--- config.mk ---
export PLATFORM = asap7
export DESIGN_NAME = pulso_gen
export DESIGN_NICKNAME = d
export VERILOG_FILES = /design/src/rtl/pulso_pkg.sv /design/src/rtl/pulso_cnt.sv /design/src/rtl/pulso_gen.sv
export SDC_FILE = /design/constraint.sdc
export NUM_CORES = 1
export LEC_CHECK = 0
export BUFFER_PORTS_ARGS = -buffer_cell BUFx2_ASAP7_75t_R
export CAP_MARGIN = 10
export CORE_MARGIN = 1.2
export CORE_UTILIZATION = 55
export CORNER = TC
export CTS_BUF_LIST = BUFx4_ASAP7_75t_R BUFx8_ASAP7_75t_R
export DETAILED_ROUTE_END_ITERATION = 6
export GPL_TIMING_DRIVEN = 0
export PLACE_DENSITY_LB_ADDON = 0.3
export SYNTH_ARGS = -nofsm -noshare
export SYNTH_HDL_FRONTEND = slang
export SYNTH_SLANG_ARGS = --single-unit
--- constraint.sdc ---
# times in ps, capacitances in fF
create_clock -name Clk -period 630 [get_ports Clk]
set_input_delay 126 -clock Clk [delete_from_list [all_inputs] [get_ports Clk]]
set_output_delay 126 -clock Clk [all_outputs]
set_load 0.5 [all_outputs]
--- src/rtl/pulso_pkg.sv ---
// Shared types and constants for the pulso_gen pulse/delay timer.
package pulso_pkg;

    typedef enum logic [1:0] {
        IDLE  = 2'd0,
        DELAY = 2'd1,
        PULSE = 2'd2
    } pulso_state_t;

    localparam logic PULSO_ONESHOT  = 1'b0;
    localparam logic PULSO_PERIODIC = 1'b1;

endpackage

--- src/rtl/pulso_cnt.sv ---
// Up-counter with synchronous clear and enable, flagging equality with a limit.
module pulso_cnt import pulso_pkg::*; #(
    parameter int WIDTH = 18
) (
    input  logic             clk,
    input  logic             rst_n,
    input  logic             clr,
    input  logic             en,
    input  logic [WIDTH-1:0] limit,
    output logic             hit
);

    logic [WIDTH-1:0] cnt_q, cnt_d;

    always_comb begin
        cnt_d = cnt_q;
        if (clr) begin
            cnt_d = '0;
        end else if (en) begin
            cnt_d = cnt_q + WIDTH'(1);
        end
    end

    always_ff @(posedge clk or negedge rst_n) begin
        if (!rst_n) begin
            cnt_q <= '0;
        end else begin
            cnt_q <= cnt_d;
        end
    end

    assign hit = (cnt_q == limit);

endmodule

--- src/rtl/pulso_gen.sv ---
// Programmable delay-then-pulse timer with one-shot/periodic modes, retrigger and abort.
module pulso_gen import pulso_pkg::*; #(
    parameter int WIDTH     = 18,
    parameter int RETRIGGER = 1
) (
    input  logic             Clk,
    input  logic             Clr_n,
    input  logic             Start,
    input  logic             Stop,
    input  logic             Mode,
    input  logic [WIDTH-1:0] Delay,
    input  logic [WIDTH-1:0] Width,
    output logic             Mo,
    output logic             Busy,
    output logic             Done
);

    pulso_state_t     state_q, state_d;
    logic [WIDTH-1:0] delay_q, delay_d;
    logic [WIDTH-1:0] width_q, width_d;
    logic             mode_q, mode_d;
    logic             mo_q, mo_d, busy_q, busy_d, done_q, done_d;
    logic [WIDTH-1:0] limit;
    logic             cnt_clr, cnt_en, cnt_hit;
    logic             start_ok, pulse_end;

    assign start_ok  = Start && ((state_q == IDLE) || (RETRIGGER != 0));
    assign pulse_end = (state_q == PULSE) && cnt_hit;
    // One counter serves both phases; width_q is never 0 so width_q-1 cannot underflow.
    assign limit     = (state_q == PULSE) ? (width_q - WIDTH'(1)) : delay_q;

    pulso_cnt #(.WIDTH(WIDTH)) u_cnt (
        .clk   (Clk),
        .rst_n (Clr_n),
        .clr   (cnt_clr),
        .en    (cnt_en),
        .limit (limit),
        .hit   (cnt_hit)
    );

    always_ff @(posedge Clk or negedge Clr_n) begin
        if (!Clr_n) begin
            state_q <= IDLE;
            delay_q <= '0;
            width_q <= '0;
            mode_q  <= PULSO_ONESHOT;
            mo_q    <= 1'b0;
            busy_q  <= 1'b0;
            done_q  <= 1'b0;
        end else begin
            state_q <= state_d;
            delay_q <= delay_d;
            width_q <= width_d;
            mode_q  <= mode_d;
            mo_q    <= mo_d;
            busy_q  <= busy_d;
            done_q  <= done_d;
        end
    end

    // Stop outranks start/retrigger, which outranks normal sequencing.
    always_comb begin
        state_d = state_q;
        delay_d = delay_q;
        width_d = width_q;
        mode_d  = mode_q;
        cnt_clr = 1'b0;
        cnt_en  = 1'b0;
        if (Stop) begin
            state_d = IDLE;
            cnt_clr = 1'b1;
        end else if (start_ok) begin
            state_d = DELAY;
            cnt_clr = 1'b1;
            delay_d = Delay;
            width_d = (Width == '0) ? WIDTH'(1) : Width;
            mode_d  = Mode;
        end else begin
            case (state_q)
                DELAY: begin
                    if (cnt_hit) begin
                        state_d = PULSE;
                        cnt_clr = 1'b1;
                    end else begin
                        cnt_en = 1'b1;
                    end
                end
                PULSE: begin
                    if (cnt_hit) begin
                        state_d = (mode_q == PULSO_PERIODIC) ? DELAY : IDLE;
                        cnt_clr = 1'b1;
                    end else begin
                        cnt_en = 1'b1;
                    end
                end
                default: ;
            endcase
        end
    end

    always_comb begin
        mo_d   = (state_d == PULSE);
        busy_d = (state_d != IDLE);
        done_d = pulse_end && !Stop && !start_ok;
    end

    assign Mo   = mo_q;
    assign Busy = busy_q;
    assign Done = done_q;

endmodule

==> results of run 1 <==
[registers in the layout, summed over array words and instances, names as in the netlist]
| signal | count |
|---|---|
| Busy | 1 |
| Done | 1 |
| Mo | 1 |
| delay_q | 18 |
| mode_q | 1 |
| state_q | 2 |
| u_cnt.cnt_q | 18 |
| width_q | 18 |
[path summary, 6_finish.rpt]
path                                   from              to  slack [ps]  cells past startpoint
worst max-delay path             state_q[1]  u_cnt.cnt_q[3]         182                     11
worst min-delay path            delay_q[10]     delay_q[10]          74                      2
worst max register to register   state_q[1]  u_cnt.cnt_q[3]         182                     11
worst min register to register  delay_q[10]     delay_q[10]          74                      2
max in group asynchronous             Clr_n     delay_q[11]         463                      1
min in group asynchronous             Clr_n  u_cnt.cnt_q[0]         111                      1
[kinds of logic after synthesis]
group           count (synthesis)  synth area share, %
xor+xnor                       23                6.032
simple gates                  194                32.52
flops                          60                36.76
other cells                     1              0.07069
buf+inv                        67                7.422
compound gates                 97                17.20
[cell usage in the layout, fill, tap and decap left out, types with 7 or more instances in the layout]
master / instances
XOR2x2: 8
AND3x1: 33
BUFx4: 10
TIEHIx1: 60
OAI21x1: 9
NOR2x1: 25
DFFASRHQNx1: 60
OR3x1: 18
OA21x2: 10
OA211x2: 9
AND4x1: 16
AND2x2: 9
XNOR2x2: 12
AND5x1: 12
AND3x4: 7
NAND2x1: 24
AO21x1: 52
INVx1: 32
OR4x1: 22
BUFx2: 66
[layout make-up]
type,count,area (um^2),area share (%)
buffer,35,3.193,4.468
clock buffer,12,1.371,1.918
clock inverter,4,0.2770,0.3877
inverter,32,1.400,1.959
multi-input combinational,314,34.50,48.28
sequential,60,22.74,31.83
tap,76,2.216,3.101
tie,60,2.624,3.673
timing repair buffer,43,3.135,4.387
[metal layers]
| layer | global-route usage (%) | routed length [um] |
|---|---|---|
| M3 | 21.07 | 691 |
| M2 | 21.05 | 460 |
| M4 | 3.027 | 134 |
| M7 | 0 | 0 |
| M5 | 2.798 | 39 |
| M6 | 0 | 0 |
[tightest hold or removal path: stages, from the launching register on]
cell and delay, ps:
DFFASRHQNx1 55, INVx1 13, AO21x1 22
[power breakdown]
group	total, mW	switching (mW)	internal (mW)
Clock	0.0830	0.0420	0.0410
Sequential	0.0990	0.00838	0.0906
Combinational	0.0810	0.0417	0.0392
[through the flow]
stage	instances	worst slack (ps)	power (mW)	utilization, %
after floorplan	501	197.0	0.1658	-
after global placement	620	151.2	0.1798	64.62
after detailed placement	620	147.1	0.1810	64.62
after CTS	636	187.7	0.2625	66.14
after global routing	636	168.2	0.2713	66.14
final	636	181.5	0.2630	66.14
==> results.py, run 1 <==
metrics = {
    "status": {
        "outcome": "complete, no violations",
    },
    "synthesis": {
        "yosys-top-cells-area": "DFFASRHQNx1, AO21x1, AND3x1",
        "synth_async_sr_flop_share_pct": 100.0,
        "synth-seq-cells": 60,
        "synth_most_common_cell": "DFFASRHQNx1",
        "yosys-top-cells-count": "DFFASRHQNx1, AO21x1, AND3x1",
        "ys_seq_area_share_pct": 36.76,
        "synth_cell_types": 43,
        "synth_top_area_cell": "DFFASRHQNx1",
        "synthCells": 442,
        "synth_top_area_share_pct": 36.76,
        "syn_area_per_cell_um2": 0.1400,
        "yosys_warnings": 1,
        "synth_area_um2": 61.88,
        "synth_ff_type": "DFFASRHQNx1",
    },
    "critical_path": {
        "critPathArrivalTime_ps": 493,
        "cpMostUsedCell": "AOI211x1",
        "path_buf_inv": 4,
        "cpPeakStageDelay_ps": 79,
        "critical_path.startpoint_type": "flop",
        "crit_required_ps": 675,
        "crit_slowest_cell": "DFFASRHQNx1",
        "critical_path.top_delay_family": "simple AND/OR/NAND/NOR gates",
        "cp_max_fo": 10,
        "crit_type": "reg -> reg",
        "crit_path_end_kind": "flop",
        "crit_chain": "INVx1, BUFx2, AND2x2, BUFx3, AOI211x1, AOI211x1, AND5x1, NAND3x1, OA31x2, BUFx12f, AND3x4",
    },
    "final_layout": {
        "nets": 596,
        "area.growth.synth_to_final_pct": 15.48,
        "diodes": 0,
        "drive_above_1_share_pct": 30.54,
        "final_area_um2": 71.46,
        "num-fill-cells": 585,
    },
    "timing": {
        "fin_skew_ps": 5.190,
        "worst_pin_slew_ps": 265.5,
        "holdWs_ps": 73.62,
        "hold_viol_final": 0,
        "setup_tns_ps": 0,
        "slew-limit-headroom_pct": 17.02,
        "drv_slew": 0,
        "setup_viol": 0,
        "min_period_over_period_pct": 71.19,
        "period_needed_ps": 448.5,
        "rsz0062_at_grt": "false",
        "fmax_mhz": 2230,
    },
    "clocking": {
        "insertion_delay_ps": 63,
        "cts-root-buf": "BUFx4",
        "cts_made_buffers": 9,
        "cts_setup_buffers": 0,
        "cts_max_path_buffers": 2,
        "cts_tree": "done",
        "clk_pin_slew_worst_paths_ps": 21,
        "cts_hold_buf": 0,
        "cts.sinks": 60,
        "h-tree-depth": 3,
        "postCtsResizedCells": 0,
    },
    "routing": {
        "wl_per_cell_um": 2.083,
        "num_vias": 4730,
        "drt-vias-per-instance": 7.437,
        "firstDrtPassIters": 4,
        "drcViolationCount": 0,
        "drtIter0Drc": 131,
        "drtAntennaViolNets": 0,
        "routed_wl_um": 1325,
    },
    "worst_hold_path": {
        "hp-class": "reg -> reg",
    },
    "global_route": {
        "grt_remaining_overflow": 0,
        "grt_pass1_vias": 4369,
        "grt_pass1_wl_um": 2116,
        "grt_start_max_net_pins": 61,
        "track_usage_pct": 9.853,
    },
    "die": {
        "std_cell_rows": 38,
        "die_x_um": 13.01,
        "initial_utilization_pct": 57.27,
        "core_region_area_um2": 108.0,
        "die-area_um2": 169.2,
        "dieHeight_um": 13.01,
        "io_pins": 44,
    },
    "placed_design": {
        "dp_hpwl_um": 1034,
        "placed_area_um2": 69.81,
        "gp_congestion": 0.6141,
        "portBuffers": 43,
    },
    "power": {
        "p_leak_nw": 49.66,
        "ir_drop_mv": 1.449,
        "power.density_nw_per_um2": 3680,
    },
    "run": {
        "maxCapViolCount": 0,
    },
}
No activity file was read; power rests on OpenSTA's default activity.
==> inputs of run 2 (changes only) <==
==> constraint.sdc (replaced) <==
# times in ps, capacitances in fF
create_clock -name Clk -period 450 [get_ports Clk]
set_input_delay 90 -clock Clk [delete_from_list [all_inputs] [get_ports Clk]]
set_output_delay 90 -clock Clk [all_outputs]
set_load 0.5 [all_outputs]
==> results.py, run 2 (synthesized netlist as in run 1, its figures left out) <==
metrics = {
    "critical_path": {
        "crit_required_ps": 495,
        "cp_max_fo": 10,
        "crit_chain": "INVx1, BUFx2, BUFx2, AO21x1, OA211x2, AOI211x1, AND5x1, NAND3x1, OA31x2, BUFx12f, AND3x4",
        "cpMostUsedCell": "BUFx2",
        "critical_path.startpoint_type": "flop",
        "critPathArrivalTime_ps": 484,
        "crit_type": "reg -> reg",
        "crit_path_end_kind": "flop",
        "cpPeakStageDelay_ps": 78,
        "crit_slowest_cell": "DFFASRHQNx1",
    },
    "run": {
        "maxCapViolCount": 0,
    },
    "die": {
        "io_pins": 44,
        "dieHeight_um": 13.01,
        "die-area_um2": 169.2,
        "die_x_um": 13.01,
        "std_cell_rows": 38,
        "initial_utilization_pct": 57.27,
        "core_region_area_um2": 108.0,
    },
    "final_layout": {
        "drive_above_1_share_pct": 30.91,
        "layout_common_cells": "BUFx2, DFFASRHQNx1, TIEHIx1",
        "fin_cells": 639,
        "final_area_um2": 71.78,
        "largestRegisters": "delay_q x18, u_cnt.cnt_q x18, width_q x18",
        "diodes": 0,
        "layout_commonest_cell": "BUFx2",
        "nets": 599,
        "area.growth.synth_to_final_pct": 16.00,
        "num-fill-cells": 583,
    },
    "power": {
        "ir_drop_mv": 2.024,
        "p_leak_nw": 50.26,
        "power.density_nw_per_um2": 5140,
    },
    "routing": {
        "route.layer.m2.wl_um": 463,
        "wl_per_cell_um": 2.080,
        "num_vias": 4701,
        "wl_m4_um": 134,
        "drtAntennaViolNets": 0,
        "drt-vias-per-instance": 7.357,
        "routed_wl_um": 1329,
        "drcViolationCount": 0,
        "firstDrtPassIters": 4,
        "drtIter0Drc": 121,
        "wl_m3_um": 690,
    },
    "clocking": {
        "cts.sinks": 60,
        "cts_tree": "done",
        "cts_made_buffers": 9,
        "clk_pin_slew_worst_paths_ps": 22,
        "cts-root-buf": "BUFx4",
        "cts_max_path_buffers": 2,
        "h-tree-depth": 3,
        "insertion_delay_ps": 63,
        "cts_hold_buf": 0,
    },
    "global_route": {
        "grt_pass1_wl_um": 2116,
        "track_usage_pct": 9.853,
        "grt_remaining_overflow": 0,
        "grt_start_max_net_pins": 61,
        "grt_pass1_vias": 4369,
    },
    "placed_design": {
        "gp_congestion": 0.6141,
        "portBuffers": 43,
        "dp_hpwl_um": 1034,
        "place_inst": 620,
        "placed_area_um2": 69.81,
    },
    "timing": {
        "min_period_over_period_pct": 97.54,
        "slew-limit-headroom_pct": 16.43,
        "setup_tns_ps": 0,
        "hold_viol_final": 0,
        "worst_pin_slew_ps": 267.4,
        "rsz0062_at_grt": "false",
        "fin_skew_ps": 4.575,
        "fmax_mhz": 2278,
        "period_needed_ps": 438.9,
        "setup_viol": 0,
        "drv_slew": 0,
    },
    "worst_hold_path": {
        "hp-class": "in -> reg",
    },
    "status": {
        "outcome": "complete, no violations",
    },
}
## run 2: cell count changes in the layout (fill, tap and decap cells not counted), sizes merged
cell | before | now
BUF | 90 | 93
## run 2: final timing paths
path,start,endpoint,slack [ps],cells after the start
min in group asynchronous,Clr_n,u_cnt.cnt_q[0],75,1
worst max register to register,state_q[1],u_cnt.cnt_q[3],11,11
worst max-delay path,state_q[1],u_cnt.cnt_q[3],11,11
worst min register to register,delay_q[10],delay_q[10],73,2
worst min-delay path,Delay[4],delay_q[4],45,2
max in group asynchronous,Clr_n,delay_q[11],319,1
## run 2: layer usage
metal / part of all wire (%) / track usage [%]
M7: 0 / 0
M2: 35 / 21.05
M6: 0 / 0
M4: 10 / 3.027
M3: 52 / 21.07
M5: 3.1 / 2.798
## run 2: final cells by class
| type | instances | area (um^2) | share of cell area [%] |
|---|---|---|---|
| Inverter | 32 | 1.400 | 1.950 |
| Sequential cell | 60 | 22.74 | 31.69 |
| Tap cell | 76 | 2.216 | 3.088 |
| Clock inverter | 4 | 0.2770 | 0.3859 |
| Clock buffer | 12 | 1.371 | 1.909 |
| Tie cell | 60 | 2.624 | 3.656 |
| Multi-Input combinational cell | 314 | 34.55 | 48.14 |
| Timing Repair Buffer | 46 | 3.397 | 4.733 |
| Buffer | 35 | 3.193 | 4.449 |
## run 2: what timing repair did
action / 4_1_cts / 5_1_grt
setup buffers: 0 / 3
endpoints found under the hold margin: 0 / 0
setup endpoints to repair: 0 / 10
resized for setup: 0 / 1
## run 2: report_power, final
| group | total [mW] | internal (mW) | switching, mW |
|---|---|---|---|
| registers | 0.139 | 0.127 | 0.0117 |
| logic | 0.114 | 0.0552 | 0.0584 |
| clock network | 0.117 | 0.0574 | 0.0593 |
## run 2: critical path, delay by kind of cell, from the launching register on
kind            cells  cell delay, ps
buf+inv             4             127
flops               1              78
simple gates        3              98
compound gates      4             111
## run 2: through the flow
stage                     setup WS [ps]  hold slack (ps)  util, %  total power, mW
after floorplan                   49.16            67.80        -           0.2321
after global placement            7.164            72.10    64.62           0.2517
after detailed placement          3.059            72.49    64.62           0.2534
after CTS                         7.707            45.08    66.14           0.3675
after global routing              1.188            41.64    66.44           0.3803
final                             11.06            45.43    66.44           0.3689
==> inputs of run 3 (changes only) <==
--- a/config.mk
+++ b/config.mk
@@ -7,6 +7,7 @@
 export LEC_CHECK = 0
 export BUFFER_PORTS_ARGS = -buffer_cell BUFx2_ASAP7_75t_R
 export CAP_MARGIN = 10
+export CORE_ASPECT_RATIO = 0.7
 export CORE_MARGIN = 1.2
 export CORE_UTILIZATION = 55
 export CORNER = TC
@@ -14,6 +15,7 @@
 export DETAILED_ROUTE_END_ITERATION = 6
 export GPL_TIMING_DRIVEN = 0
 export PLACE_DENSITY_LB_ADDON = 0.3
+export SLEW_MARGIN = 10
 export SYNTH_ARGS = -nofsm -noshare
 export SYNTH_HDL_FRONTEND = slang
 export SYNTH_SLANG_ARGS = --single-unit
==> results.py, run 3 (synthesized netlist as in run 1, its figures left out) <==
metrics = {
    "status": {
        "outcome": "complete, no violations",
    },
    "critical_path": {
        "crit_slowest_cell": "DFFASRHQNx1",
        "crit_required_ps": 494,
        "cpPeakStageDelay_ps": 76,
        "critical_path.startpoint_type": "flop",
        "cp_max_fo": 5,
        "critPathArrivalTime_ps": 486,
        "crit_type": "reg -> reg",
        "crit_chain": "BUFx3, XNOR2x1, AND2x4, OR5x1, OR3x1, OR3x1, OR5x1, NAND2x1, AND3x2",
        "reg2reg_depth": 9,
        "crit_path_end_kind": "flop",
    },
    "power": {
        "p_leak_nw": 51.35,
        "power.density_nw_per_um2": 5148,
        "ir_drop_mv": 1.840,
    },
    "global_route": {
        "grt_pass1_wl_um": 2101,
        "m3_usage_pct": 18.61,
        "use_m4_pct": 3.633,
        "grt_remaining_overflow": 0,
        "track_usage_pct": 9.842,
        "grt_pass1_vias": 4329,
        "grt_start_max_net_pins": 61,
        "use_m2_pct": 23.65,
        "top_usage_layer": "M2",
    },
    "routing": {
        "routed_wl_um": 1347,
        "wl_m3_um": 621,
        "drtIter0Drc": 154,
        "drt-vias-per-instance": 7.512,
        "drcViolationCount": 0,
        "num_vias": 4725,
        "drtAntennaViolNets": 0,
        "route.layer.m2.wl_um": 515,
        "firstDrtPassIters": 4,
        "wl_m4_um": 177,
        "wl_per_cell_um": 2.141,
    },
    "timing": {
        "hold_viol_final": 0,
        "slew-limit-headroom_pct": 76.96,
        "fin_skew_ps": 4.666,
        "drv_slew": 0,
        "holdWs_ps": 22.60,
        "setup_tns_ps": 0,
        "setup_viol": 0,
        "min_period_over_period_pct": 98.20,
        "fmax_mhz": 2263,
        "rsz0062_at_grt": "false",
        "worst_pin_slew_ps": 73.73,
        "period_needed_ps": 441.9,
    },
    "die": {
        "io_pins": 44,
        "core_region_area_um2": 108.7,
        "dieHeight_um": 11.27,
        "die-area_um2": 170.0,
        "initial_utilization_pct": 56.92,
        "std_cell_rows": 32,
        "die_x_um": 15.08,
    },
    "worst_hold_path": {
        "hp-class": "in -> async",
    },
    "clocking": {
        "cts_tree": "done",
        "h-tree-depth": 3,
        "cts-root-buf": "BUFx4",
        "cts_max_path_buffers": 2,
        "clk_pin_slew_worst_paths_ps": 22,
        "insertion_delay_ps": 63,
        "cts.sinks": 60,
        "postCtsResizedCells": 0,
        "cts_made_buffers": 9,
    },
    "placed_design": {
        "dp_hpwl_um": 1045,
        "gp_congestion": 0.6148,
        "portBuffers": 43,
    },
    "final_layout": {
        "nets": 601,
        "area.growth.synth_to_final_pct": 16.47,
        "num-fill-cells": 601,
        "drive_above_1_share_pct": 31.15,
        "layout_common_cells": "BUFx2, DFFASRHQNx1, TIEHIx1",
        "largestRegisters": "delay_q x18, u_cnt.cnt_q x18, width_q x18",
        "layout_commonest_cell": "BUFx2",
        "diodes": 0,
    },
    "run": {
        "maxCapViolCount": 0,
    },
}
==> run 3: cell count changes in the layout (fill, tap and decap cells not counted), sizes merged <==
cell,before,now
BUF,93,95
==> run 3: per-stage QoR <==
step / power (mW) / utilization, % / instance area, um^2 / worst slack (ps) / cells
after floorplan: 0.2321 / - / 64.46 / 49.16 / 501
after global placement: 0.2522 / 63.89 / 69.46 / 0.1824 / 608
after detailed placement: 0.2538 / 63.89 / 69.46 / -3.324 / 608
after CTS: 0.3681 / 65.41 / 71.11 / 4.234 / 624
after global routing: 0.3821 / 66.30 / 72.07 / 0.1416 / 629
final: 0.3710 / 66.30 / 72.07 / 8.109 / 629
==> run 3: timing repair <==
action / 4_1_cts / 5_1_grt
hold buffers: 0 / 0
setup buffers: 0 / 3
endpoints found under the setup margin: 0 / 10
==> run 3: metal layers <==
metal | up-vias | part of all wire, %
M7 | - | 0
M6 | 0 | 0
M5 | 2 | 2.4
M4 | 39 | 13
M3 | 350 | 46
M2 | 2571 | 38
M1 | 1763 | -
==> run 3: final timing paths <==
kind,startpoint,to,slack (ps)
worst max-delay path,state_q[1],u_cnt.cnt_q[15],8
worst min-delay path,Clr_n,delay_q[3],23
worst max register to register,state_q[1],u_cnt.cnt_q[15],8
worst min register to register,mode_q,mode_q,75
max in group asynchronous,Clr_n,u_cnt.cnt_q[15],326
min in group Clk,Delay[0],delay_q[0],44
==> run 3: area by class of cell <==
type | instances | area (um^2) | share of cell area (%)
multi-input combinational | 314 | 34.50 | 47.87
timing repair buffer | 48 | 4.097 | 5.685
tie | 60 | 2.624 | 3.642
sequential | 60 | 22.74 | 31.56
buffer | 35 | 3.193 | 4.431
tap | 64 | 1.866 | 2.590
clock inverter | 4 | 0.2770 | 0.3844
inverter | 32 | 1.400 | 1.942
clock buffer | 12 | 1.371 | 1.902
==> run 3: power breakdown <==
group,switching (mW),internal (mW)
Sequential,0.0120,0.127
Clock,0.0592,0.0576
Combinational,0.0588,0.0567
Total,0.130,0.241
==> run 3: worst max-delay path, delay by kind of cell, from the launching register on <==
kind          cells  cell delay (ps)
xor+xnor          1               25
buf+inv           1               30
flops             1               76
simple gates      7              289
